==> config.mk <==
export PLATFORM = asap7
export DESIGN_NAME = aes_block_packer_flat
export DESIGN_NICKNAME = d
export VERILOG_FILES = /design/src/rtl/aes_block_packer_if.sv /design/src/rtl/aes_block_packer.sv /design/src/flat_wrapper.sv
export SDC_FILE = /design/constraint.sdc
export NUM_CORES = 1
export LEC_CHECK = 0
export BUFFER_PORTS_ARGS = -buffer_cell BUFx2_ASAP7_75t_R
export CAP_MARGIN = 20
export CORE_AREA = 1.2 1.2 14.8 17.7
export CORNER = WC
export CTS_CLUSTER_DIAMETER = 20
export CTS_CLUSTER_SIZE = 28
export DETAILED_ROUTE_END_ITERATION = 6
export DIE_AREA = 0 0 16 18.9
export PLACE_DENSITY_LB_ADDON = 0.05
export SLEW_MARGIN = 20
export SYNTH_ARGS = -nofsm -noshare
export SYNTH_HDL_FRONTEND = slang
export SYNTH_SLANG_ARGS = --single-unit
==> constraint.sdc <==
# times in ps, capacitances in fF
create_clock -name clk -period 650 [get_ports clk]
set_input_delay 130 -clock clk [delete_from_list [all_inputs] [get_ports clk]]
set_output_delay 130 -clock clk [all_outputs]
set_load 1 [all_outputs]
==> src/rtl/aes_block_packer_if.sv <==
// Handshake bundle between the plaintext byte FIFO, the host flush strobe,
// the block packer and the AES core.
interface aes_block_packer_if;
   logic         fifo_empty;
   logic [7:0]   fifo_rdata;
   logic         fifo_renable;
   logic         flush;
   logic [127:0] blk_data;
   logic         blk_valid;
   logic         blk_ready;
   logic         blk_last;
   logic         busy;

   modport master (
      input  fifo_empty, fifo_rdata, flush, blk_ready,
      output fifo_renable, blk_data, blk_valid, blk_last, busy
   );

   modport slave (
      output fifo_empty, fifo_rdata, flush, blk_ready,
      input  fifo_renable, blk_data, blk_valid, blk_last, busy
   );
endinterface

==> src/rtl/aes_block_packer.sv <==
// Packs FIFO bytes into 128-bit AES blocks, applies PKCS#7 padding on flush
// and presents each block on a valid/ready handshake.
module aes_block_packer (
   input  logic               clk,
   input  logic               n_rst,
   aes_block_packer_if.master bus
);
   typedef enum logic [1:0] {FILL, PAD, HOLD} state_t;

   state_t       state;
   logic [4:0]   cnt;
   logic         flush_pending;
   logic [7:0]   pad_val;
   logic [127:0] data_q;
   logic         blk_valid_q;
   logic         blk_last_q;

   logic         pop;
   logic         wr_en;
   logic [7:0]   wr_byte;

   // Pops are suppressed while n_rst is low so the FIFO is never drained in reset.
   assign pop     = n_rst && (state == FILL) && !bus.fifo_empty && (cnt < 5'd16);
   assign wr_en   = pop || (state == PAD);
   assign wr_byte = (state == PAD) ? pad_val : bus.fifo_rdata;

   assign bus.fifo_renable = pop;
   assign bus.blk_data     = data_q;
   assign bus.blk_valid    = blk_valid_q;
   assign bus.blk_last     = blk_last_q;
   assign bus.busy         = (state != FILL) || (cnt != 5'd0) || flush_pending;

   always_ff @(posedge clk) begin
      if (!n_rst) begin
         state         <= FILL;
         cnt           <= 5'd0;
         flush_pending <= 1'b0;
         pad_val       <= 8'd0;
         data_q        <= '0;
         blk_valid_q   <= 1'b0;
         blk_last_q    <= 1'b0;
      end else begin
         if (bus.flush)
            flush_pending <= 1'b1;

         // Byte slot 0 lands in the most significant byte of the block.
         for (int i = 0; i < 16; i++) begin
            if (wr_en && (cnt[3:0] == 4'(i)))
               data_q[8*(15-i) +: 8] <= wr_byte;
         end

         case (state)
            FILL: begin
               if (pop) begin
                  cnt <= cnt + 5'd1;
                  if (cnt == 5'd15) begin
                     state       <= HOLD;
                     blk_valid_q <= 1'b1;
                     blk_last_q  <= 1'b0;
                  end
               end else if (flush_pending && bus.fifo_empty) begin
                  state   <= PAD;
                  pad_val <= {3'b000, 5'd16 - cnt};
               end
            end
            PAD: begin
               cnt <= cnt + 5'd1;
               if (cnt == 5'd15) begin
                  state       <= HOLD;
                  blk_valid_q <= 1'b1;
                  blk_last_q  <= 1'b1;
               end
            end
            HOLD: begin
               if (bus.blk_ready) begin
                  cnt         <= 5'd0;
                  state       <= FILL;
                  blk_valid_q <= 1'b0;
                  // Ends the message; a flush arriving now is a duplicate and is dropped.
                  if (blk_last_q) begin
                     flush_pending <= 1'b0;
                     blk_last_q    <= 1'b0;
                  end
               end
            end
            default: state <= FILL;
         endcase
      end
   end
endmodule

==> src/flat_wrapper.sv <==
// flat-port wrapper written by rule: the top's interface ports become plain ports
module aes_block_packer_flat 
  (clk, n_rst, bus_fifo_empty, bus_fifo_rdata, bus_flush, bus_blk_ready, bus_fifo_renable, bus_blk_data, bus_blk_valid, bus_blk_last, bus_busy);
  aes_block_packer_if bus_i ();
  input  logic clk;
  input  logic n_rst;
  input wire logic [$bits(bus_i.fifo_empty)-1:0] bus_fifo_empty;
  input wire logic [$bits(bus_i.fifo_rdata)-1:0] bus_fifo_rdata;
  input wire logic [$bits(bus_i.flush)-1:0] bus_flush;
  input wire logic [$bits(bus_i.blk_ready)-1:0] bus_blk_ready;
  output wire logic [$bits(bus_i.fifo_renable)-1:0] bus_fifo_renable;
  output wire logic [$bits(bus_i.blk_data)-1:0] bus_blk_data;
  output wire logic [$bits(bus_i.blk_valid)-1:0] bus_blk_valid;
  output wire logic [$bits(bus_i.blk_last)-1:0] bus_blk_last;
  output wire logic [$bits(bus_i.busy)-1:0] bus_busy;
  assign bus_i.fifo_empty = bus_fifo_empty;
  assign bus_i.fifo_rdata = bus_fifo_rdata;
  assign bus_i.flush = bus_flush;
  assign bus_i.blk_ready = bus_blk_ready;
  assign bus_fifo_renable = bus_i.fifo_renable;
  assign bus_blk_data = bus_i.blk_data;
  assign bus_blk_valid = bus_i.blk_valid;
  assign bus_blk_last = bus_i.blk_last;
  assign bus_busy = bus_i.busy;
  aes_block_packer u_core (.clk(clk), .n_rst(n_rst), .bus(bus_i));
endmodule
==> PnR_summary.wiki, run 1 <==
{| class="wikitable"
! Metric !! Value
|-
| Number of vias per cell || 7.35
|-
| Number of synthesized register bits || 143
|-
| Power Density || 3980 mW/mm²
|-
| Slack of the worst reg-to-reg path || 132 ps
|-
| Clk pin slew, worst setup/hold paths || 24 ps
|-
| Critical path data arrival time || 485 ps
|-
| Worst setup path endpoint || bus_busy
|-
| Detailed Routing Iterations Pass 1 || 4
|-
| Netlist area before placement || 119 µm²
|-
| Count of pins over their slew limit || 0
|-
| Fraction of layout instances using a drive strength above 1 || 0.496
|-
| Largest net degree at the start of global routing || 96
|-
| DIE WIDTH || 16 µm
|-
| Number of warnings reported in the yosys synthesis log || 1
|-
| Die span in y || 18.9 µm
|-
| Post-CTS Setup Bufs || 0
|-
| Via count of the first global-routing pass || 7517
|-
| Final hold violation count || 0
|-
| Cell area reported after detailed placement || 125 µm²
|-
| Total track usage || 0.106
|-
| FFs w/ async S/R, synth || 0
|-
| Wire length on M4 || 156 µm
|-
| Number of unique standard cell types used by synthesis || 31
|-
| Launching element type of the critical path || flop
|-
| Hold Crit Class || in -> reg
|-
| Switching share of power || 0.234
|-
| Seq pwr share || 0.405
|-
| CP startpoint || u_core.cnt[2]
|-
| Net switching component of the power || 0.123 mW
|-
| Post-route standard cell area excluding fillers || 133 µm²
|-
| Std-Cell Rows || 60
|-
| Ratio of final minimum period to clock period || 0.946
|-
| CTS-repair resized insts || 0
|-
| Number of top-level pins || 145
|-
| CP required || 520 ps
|-
| Comb power frac || 0.103
|-
| Worst setup slack after placement || 114 ps
|-
| PortBufs || 144
|-
| Nature of the critical path endpoint || primary output
|-
| Mean routed wirelength per cell || 2.36 µm
|-
| Area of the core || 220 µm²
|-
| Outcome || complete, no violations
|-
| Net count of the finished layout || 1010
|-
| Internal power contribution || 0.403 mW
|-
| Mean instance size in the synthesized netlist || 0.130 µm²
|-
| Crit path kind || reg -> out
|-
| Register-to-Register Path Depth || 4
|-
| Final number of setup-violating endpoints || 0
|-
| Number of buffers inserted by hold repair at cts || 0
|-
| Transition time at the pin with the least slew margin || 258 ps
|-
| Wire length on M3 || 1.37 mm
|-
| Number of H-tree levels || 4
|-
| Length of routed wiring on M2 || 1.06 mm
|-
| Vias || 8308
|-
| Net Count, Synth || 925
|-
| Maximum clock rate || 1630 MHz
|-
| R2R Path End || u_core.bus.blk_data[104]
|-
| CTS Sinks || 143
|-
| Filler cells || 1208
|-
| Unrepaired setup endpoints after global routing || false
|-
| Clock latency at the later pin of the worst-skew pair || 129 ps
|-
| Antenna diodes || 0
|-
| Number of buffers created by CTS || 17
|-
| Starting density of the core || 0.541
|-
| Placed Cells || 1098
|-
| Final Instance Count excl. Fillers || 1130
|-
| Post-route DRC violation count || 0
|-
| Main synth FF type || DFFHQNx1
|-
| Routability congestion estimate || 0.548
|-
| Master cell of the clock root buffer || BUFx4
|-
| Worst rel slew slack || 0.193
|-
| Post-layout minimum cycle time || 615 ps
|-
| Detailed router's first-iteration violation count || 172
|-
| Global-route wire length before repair || 4.11 mm
|-
| Clk pwr share || 0.491
|-
| Start of the worst register-to-register path || u_core.state[1]
|-
| TritonCTS clock tree || done
|-
| Highest ir drop seen on vdd || 1.86 mV
|-
| Count of nets left with antenna violations after detail routing || 0
|-
| Sum Neg Setup Slack || 0 ps
|-
| Deepest clock path buffer count || 2
|-
| GR Overflow Total || 0
|-
| Number of standard cells after synthesis || 912
|-
| Post-synthesis sequential area ratio || 0.351
|-
| Final WL || 2.66 mm
|-
| Half-perimeter wire length after detailed placement || 1.84 mm
|-
| Layout overhead on the synthesized area || 11.7%
|-
| Clock tree skew after final layout || 13.6 ps
|-
| Final WS setup || 35.2 ps
|-
| Die ar. || 302 µm²
|-
| Leakage Power || 1980 nW
|-
| Max cap viols || 0
|-
| Largest driver fanout on the critical path || 14
|}
## power groups by stage
stage | registers, mW | clock network [mW] | logic [mW]
floorplan | 0.219 | 0 | 0.0528
global placement | 0.221 | 0 | 0.0543
detailed placement | 0.221 | 0 | 0.0542
CTS | 0.214 | 0.260 | 0.0545
global route | 0.214 | 0.267 | 0.0570
finish | 0.214 | 0.259 | 0.0546
## flip-flops by register name, summed over array words and instances, names as in the netlist
signal	count
u_core.state	2
u_core.cnt	5
u_core.bus.blk_valid	1
u_core.bus.blk_data	128
u_core.flush_pending	1
u_core.bus.blk_last	1
u_core.pad_val	5
## Yosys cell counts (10+ instances only)
master	n	area (µm²)
AND2x2	139	12.2
OA211x2	11	1.28
INVx1	144	6.30
AO21x2	32	3.27
NAND2x1	11	0.962
AND3x1	30	2.62
OA21x2	21	2.14
DFFHQNx1	143	41.7
BUFx3	22	1.92
AO21x1	101	8.84
OR3x1	17	1.49
OR4x1	10	1.02
BUFx2	58	4.23
AND4x1	45	4.59
OA31x2	93	20.3
## final cells by class
| cell class | instances | area [µm²] | share of cell area |
|---|---|---|---|
| multi-input cells | 528 | 61.4 | 0.462 |
| flip-flops and latches | 143 | 41.7 | 0.314 |
| repair buffers | 161 | 12.3 | 0.0930 |
| clock buffers | 28 | 6.62 | 0.0499 |
| inverters | 146 | 6.53 | 0.0492 |
| well taps | 120 | 3.50 | 0.0264 |
| clock inverters | 4 | 0.612 | 0.00461 |
## per-layer routing
metal | part of all wire | up-vias | track usage
M7 | 0 | - | 0
M5 | 0.028 | 0 | 0.0259
M3 | 0.51 | 419 | 0.224
M1 | - | 3211 | -
M6 | 0 | 0 | 0
M2 | 0.40 | 4579 | 0.235
M4 | 0.059 | 99 | 0.0264
## worst min path at each step
stage                                    from              endpoint  slack, ps  depth (start not counted)
after CTS                               n_rst         u_core.cnt[0]         59                          2
after detailed placement  u_core.bus.blk_last  u_core.flush_pending        101                          1
after global placement    u_core.bus.blk_last  u_core.flush_pending         99                          1
final                                   n_rst         u_core.cnt[0]         61                          2
after global routing                    n_rst         u_core.cnt[0]         53                          2
after floorplan           u_core.bus.blk_last  u_core.flush_pending         93                          1
## placed cells by master, fill, tap and decap left out, drive strengths merged
master / synthesis / layout
XNOR2: 3 / 3
INV: 146 / 149
CKINVDC: 0 / 1
DFFHQN: 143 / 143
OA31: 93 / 93
NOR2: 4 / 4
XOR2: 1 / 1
OA21: 21 / 21
OAI21: 3 / 3
OR3: 17 / 17
AOI21: 1 / 1
AO21: 133 / 133
AND2: 139 / 139
BUF: 95 / 189
NAND3: 1 / 1
AND3: 30 / 30
AND4: 45 / 45
AND5: 3 / 3
OAI22: 1 / 1
OR4: 10 / 10
OA211: 11 / 11
NAND2: 12 / 12
## critical path: stages (launching register included)
cell	delay, ps
DFFHQNx1	151
AND4x1	109
AND4x1	58
INVx1	14
BUFx2	29
## through the flow
step / total power [mW] / hold slack, ps / util
after floorplan: 0.272 / 93.1 / -
after global placement: 0.275 / 98.8 / 0.572
after detailed placement: 0.275 / 101 / 0.572
after CTS: 0.528 / 58.8 / 0.604
after global routing: 0.539 / 52.8 / 0.604
final: 0.528 / 60.7 / 0.604
## cells by family (layout without fill, tap and decap cells)
family,count (synthesis),in the layout,synth area share
AND/OR/NAND/NOR,261,261,0.204
XOR/XNOR,4,4,0.00540
flip-flops,143,143,0.351
AO/OA/AOI/OAI,263,263,0.307
buffers and inverters,241,339,0.132
Note: power is estimated with default switching activity, not from simulation.
==> inputs of run 2 (changes only) <==
- CORE_AREA: 1.2 1.2 14.8 17.7 -> 1.2 1.2 17.1 20.4
- DIE_AREA: 0 0 16 18.9 -> 0 0 18.3 21.6
- clock period: 650 -> 589 ps (I/O delays scaled with it)
==> run 2 against run 1 <==
  * Flip-flop and latch count is the same
  * Global-route usage shrank 1.6 points
  * Via count shrank 0.89%
  * Non-clock buffer count grew 4
  * First-iteration DRC count grew 1.7%
  * Final cell count grew 2.1%
  * Setup slack lost 11 ps
  * Worst hold slack lost 9.6 ps
  * Combinational power grew 13%
  * Critical path type unchanged
  * Largest power group unchanged
==> PnR_summary.wiki, run 2 (synthesis gave the netlist of run 1 again) <==
{| class="wikitable"
! Metric !! Value
|-
| Deepest clock path buffer count || 2
|-
| Number of H-tree levels || 4
|-
| Storage element area || 41.8 µm²
|-
| Worst rel slew slack || 0.351
|-
| Wire length on M4 || 151 µm
|-
| Nature of the critical path endpoint || primary output
|-
| Antenna diodes || 0
|-
| Crit path kind || reg -> out
|-
| Global-route wire length before repair || 4.40 mm
|-
| Detailed Routing Iterations Pass 1 || 4
|-
| Unrepaired setup endpoints after global routing || false
|-
| Count of nets left with antenna violations after detail routing || 0
|-
| Hold Crit Class || in -> reg
|-
| Count of pins over their slew limit || 0
|-
| Launching element type of the critical path || flop
|-
| Largest driver fanout on the critical path || 9
|-
| Clk pin slew, worst setup/hold paths || 24 ps
|-
| Master cell of the clock root buffer || BUFx4
|-
| Final hold violation count || 0
|-
| Max cap viols || 0
|-
| Sum Neg Setup Slack || 0 ps
|-
| Mean routed wirelength per cell || 2.59 µm
|-
| Internal power contribution || 0.404 mW
|-
| Via count of the first global-routing pass || 7423
|-
| Post-layout minimum cycle time || 565 ps
|-
| Most frequent standard cell in the layout excluding fill and tap cells || BUFx2
|-
| Final WL || 2.99 mm
|-
| Cell area reported after detailed placement || 126 µm²
|-
| Number of buffers created by CTS || 17
|-
| Net switching component of the power || 0.138 mW
|-
| Power Density || 4110 mW/mm²
|-
| Number of vias per cell || 7.14
|-
| Master of the slowest instance on the critical path || DFFHQNx1
|-
| Length of routed wiring on M2 || 1.26 mm
|-
| Filler cells || 1592
|-
| Leakage Power || 1960 nW
|-
| Area of the core || 299 µm²
|-
| TritonCTS clock tree || done
|-
| Layout overhead on the synthesized area || 11.6%
|-
| Outcome || complete, no violations
|-
| Ratio of final minimum period to clock period || 0.959
|-
| Switching share of power || 0.254
|-
| Most frequent cells in the layout || 155 x BUFx2, 143 x INVx1, 140 x DFFHQNx1, 139 x AND2x2, 101 x AO21x1
|-
| Wire length on M3 || 1.49 mm
|-
| Vias || 8234
|-
| Comb power frac || 0.113
|-
| Seq pwr share || 0.432
|-
| Crit path max-delay family || simple AND/OR/NAND/NOR gates
|-
| Largest stage delay, worst path || 120 ps
|-
| CTS Sinks || 143
|-
| Std-Cell Rows || 70
|-
| Number of top-level pins || 145
|-
| Detailed router's first-iteration violation count || 175
|-
| Fraction of layout instances using a drive strength above 1 || 0.500
|-
| Maximum clock rate || 1770 MHz
|-
| Post-route standard cell area excluding fillers || 133 µm²
|-
| Routability congestion estimate || 0.557
|-
| GR Overflow Total || 0
|-
| Die span in y || 21.6 µm
|-
| Clk pwr share || 0.455
|-
| DIE WIDTH || 18.3 µm
|-
| Half-perimeter wire length after detailed placement || 2.08 mm
|-
| Clock latency at the later pin of the worst-skew pair || 125 ps
|-
| Largest net degree at the start of global routing || 92
|-
| Transition time at the pin with the least slew margin || 208 ps
|-
| Number of buffers inserted by hold repair at cts || 0
|-
| Final number of setup-violating endpoints || 0
|-
| CP required || 471 ps
|-
| Critical path cell sequence || AND4x1 -> AND4x1 -> INVx1 -> BUFx2
|-
| Critical path data arrival time || 447 ps
|-
| Die ar. || 395 µm²
|-
| Critical path buffers and inverters || 2
|-
| Post-route DRC violation count || 0
|-
| Clock tree skew after final layout || 7.97 ps
|-
| Multi-input gate area in the final layout || 61.4 µm²
|-
| Hold WS || 51.0 ps
|-
| Worst setup slack after placement || 97.5 ps
|-
| Starting density of the core || 0.397
|-
| Number of flip-flops in the largest register || 128
|-
| Highest ir drop seen on vdd || 1.79 mV
|-
| Cell mode on critical path || AND4x1
|-
| Total track usage || 0.0900
|-
| Final WS setup || 24.3 ps
|-
| Post-CTS Setup Bufs || 0
|-
| Net count of the finished layout || 1014
|-
| PortBufs || 144
|}
-- run 2: layer usage --
metal | part of all wire | vias to the layer above | GRT usage
M7 | 0 | - | 0
M1 | - | 3219 | -
M2 | 0.42 | 4579 | 0.203
M6 | 0 | 0 | 0
M4 | 0.051 | 92 | 0.0240
M3 | 0.50 | 344 | 0.186
M5 | 0.029 | 0 | 0.0226
-- run 2: final timing paths --
| check | start | end | slack, ps | depth (start not counted) |
|---|---|---|---|---|
| hold reg to reg | u_core.bus.blk_last | u_core.flush_pending | 98 | 1 |
| setup reg to reg | u_core.cnt[4] | u_core.bus.blk_data[118] | 115 | 5 |
| hold / removal | bus_flush | u_core.flush_pending | 51 | 3 |
| setup / recovery | u_core.cnt[0] | bus_busy | 24 | 4 |
-- run 2: stage by stage --
| stage | power [mW] | std cells | utilization |
|---|---|---|---|
| CTS | 0.547 | 1152 | 0.441 |
| global placement | 0.304 | 1120 | 0.421 |
| floorplan | 0.300 | 912 | - |
| global route | 0.559 | 1154 | 0.443 |
| detailed placement | 0.304 | 1120 | 0.421 |
| finish | 0.545 | 1154 | 0.443 |
-- run 2: layout make-up --
cell class                      count  area share
Clock inverter                      8     0.00550
Tap cell                          140      0.0308
Clock buffer                       24      0.0391
Timing Repair Buffer              165      0.0974
Multi-Input combinational cell    528       0.463
Sequential cell                   143       0.315
Inverter                          146      0.0493
-- run 2: power groups by stage --
stage	clock, mW	sequential (mW)	combinational (mW)
global placement	0	0.243	0.0608
floorplan	0	0.242	0.0581
detailed placement	0	0.243	0.0605
finish	0.248	0.236	0.0615
CTS	0.250	0.235	0.0608
global route	0.258	0.236	0.0646
-- run 2: worst min-delay path: cells and delay by family --
family / cells / cell delay (ps)
buffers and inverters: 1 / 23
AO/OA/AOI/OAI: 2 / 57
-- run 2: what timing repair did --
item / 4_1_cts / 5_1_grt
gates resized for setup: 1 / 1
endpoints found under the hold margin: 0 / 0
setup endpoints to repair: 1 / 2
==> inputs of run 3 (changes only) <==
- PLACE_DENSITY: default -> 0.68
- PLACE_DENSITY_LB_ADDON: 0.05 -> default
- clock period: 589 -> 660 ps (I/O delays scaled with it)
==> run 3 against run 2 <==
  * Wire length shrank 5.8%
  * Power shrank 12%
  * Sequential share of layout area grew 0.19 points
  * Cell area shrank 0.68%
  * Global-route usage shrank 0.53 points
  * Combinational power shrank 12%
  * Largest cell class unchanged
  * Sequential power shrank 11%
  * Largest power group unchanged
  * Clock-buffer cell count shrank 1
  * Via count grew 1.8%
  * Clock power shrank 12%
==> PnR_summary.wiki, run 3 (synthesis gave the netlist of run 1 again) <==
{| class="wikitable"
! Metric !! Value
|-
| Master of the slowest instance on the critical path || DFFHQNx1
|-
| Leakage Power || 1940 nW
|-
| Net switching component of the power || 0.121 mW
|-
| CTS-repair resized insts || 0
|-
| Clk pin slew, worst setup/hold paths || 24 ps
|-
| Critical path cell sequence || AND4x1 -> AND4x1 -> INVx1 -> BUFx2
|-
| DIE WIDTH || 18.3 µm
|-
| Clock tree skew after final layout || 8.25 ps
|-
| Detailed router's first-iteration violation count || 165
|-
| Vias || 8382
|-
| Via count of the first global-routing pass || 7452
|-
| Half-perimeter wire length after detailed placement || 2.02 mm
|-
| Post-CTS Setup Bufs || 0
|-
| Switching share of power || 0.252
|-
| Number of top-level pins || 145
|-
| Outcome || complete, no violations
|-
| Final Core Density || 0.440
|-
| Fraction of layout instances using a drive strength above 1 || 0.496
|-
| Seq pwr share || 0.436
|-
| Placed Cells || 1118
|-
| Antenna diodes || 0
|-
| Most frequent cells in the layout || 154 x BUFx2, 143 x INVx1, 142 x DFFHQNx1, 139 x AND2x2, 101 x AO21x1
|-
| Total track usage || 0.0847
|-
| Most frequent standard cell in the layout excluding fill and tap cells || BUFx2
|-
| Maximum clock rate || 1760 MHz
|-
| Post-route DRC violation count || 0
|-
| Area of the core || 299 µm²
|-
| Critical path data arrival time || 438 ps
|-
| Clk pwr share || 0.452
|-
| PortBufs || 144
|-
| Final Instance Count excl. Fillers || 1150
|-
| GR Overflow Total || 0
|-
| Deepest clock path buffer count || 2
|-
| Master cell of the clock root buffer || BUFx4
|-
| Die ar. || 395 µm²
|-
| Largest stage delay, worst path || 109 ps
|-
| Transition time at the pin with the least slew margin || 230 ps
|-
| Mean routed wirelength per cell || 2.45 µm
|-
| CP required || 528 ps
|-
| TritonCTS clock tree || done
|-
| Largest driver fanout on the critical path || 7
|-
| Clock latency at the later pin of the worst-skew pair || 126 ps
|-
| Std-Cell Rows || 70
|-
| Routability congestion estimate || 0.555
|-
| Cell area reported after detailed placement || 126 µm²
|-
| Unrepaired setup endpoints after global routing || false
|-
| Detailed Routing Iterations Pass 1 || 4
|-
| Total power || 0.481 mW
|-
| Ratio of final minimum period to clock period || 0.863
|-
| Number of flip-flops in the largest register || 128
|-
| Launching element type of the critical path || flop
|-
| Number of buffers created by CTS || 17
|-
| CTS Sinks || 143
|-
| Number of vias per cell || 7.29
|-
| Final hold violation count || 0
|-
| Slack of the worst reg-to-reg path || 185 ps
|-
| Count of nets left with antenna violations after detail routing || 0
|-
| Final WS setup || 90.5 ps
|-
| Comb power frac || 0.112
|-
| Highest ir drop seen on vdd || 1.59 mV
|-
| Die span in y || 21.6 µm
|-
| Worst setup slack after placement || 103 ps
|-
| Final WL || 2.81 mm
|-
| Power Density || 3650 mW/mm²
|-
| Sum Neg Setup Slack || 0 ps
|-
| Final number of setup-violating endpoints || 0
|-
| Depth of the worst hold-timing path || 3
|-
| Count of pins over their slew limit || 0
|-
| Max cap viols || 0
|-
| Starting density of the core || 0.397
|-
| Cell mode on critical path || AND4x1
|-
| Layout overhead on the synthesized area || 10.8%
|-
| Post-route standard cell area excluding fillers || 132 µm²
|-
| Hold WS || 66.0 ps
|-
| Internal power contribution || 0.358 mW
|-
| Global-route wire length before repair || 4.20 mm
|-
| Register-to-Register Path Depth || 6
|-
| Worst rel slew slack || 0.281
|-
| Net count of the finished layout || 1010
|-
| Post-layout minimum cycle time || 570 ps
|-
| Number of buffers inserted by hold repair at cts || 0
|-
| Largest net degree at the start of global routing || 84
|-
| Number of H-tree levels || 4
|-
| Nature of the critical path endpoint || primary output
|-
| Crit path kind || reg -> out
|-
| Hold Crit Class || in -> reg
|}
-- run 3: layout make-up --
cell class / instances / area, µm²
clock buffer: 23 / 5.07
clock inverter: 9 / 0.773
inverter: 146 / 6.53
timing repair buffer: 161 / 12.1
multi-input combinational: 528 / 61.4
sequential: 143 / 41.7
tap: 140 / 4.08
fill: 1490 / 167
-- run 3: power groups by stage --
stage / Clock (mW) / Sequential [mW] / Combinational, mW
after detailed placement: 0 / 0.216 / 0.0536
after global routing: 0.226 / 0.210 / 0.0565
after floorplan: 0 / 0.216 / 0.0520
after global placement: 0 / 0.216 / 0.0535
after CTS: 0.218 / 0.210 / 0.0538
final: 0.218 / 0.210 / 0.0540
-- run 3: final timing paths --
path,to,from
setup / recovery,bus_busy,u_core.cnt[0]
hold / removal,u_core.flush_pending,bus_flush
setup reg to reg,u_core.bus.blk_data[79],u_core.cnt[4]
hold reg to reg,u_core.flush_pending,u_core.bus.blk_last
-- run 3: layer usage --
layer / vias up / track usage / routed length, µm
M7: - / 0 / 0
M6: 0 / 0 / 0
M5: 0 / 0.0217 / 86
M4: 99 / 0.0295 / 219
M3: 460 / 0.180 / 1450
M2: 4612 / 0.179 / 1050
M1: 3211 / - / -
-- run 3: worst max-delay path, delay by kind of cell, from the launching register on --
kind | cells | cell delay, ps
buffers and inverters | 2 | 44
DFF | 1 | 109
and+or+nand+nor | 2 | 158
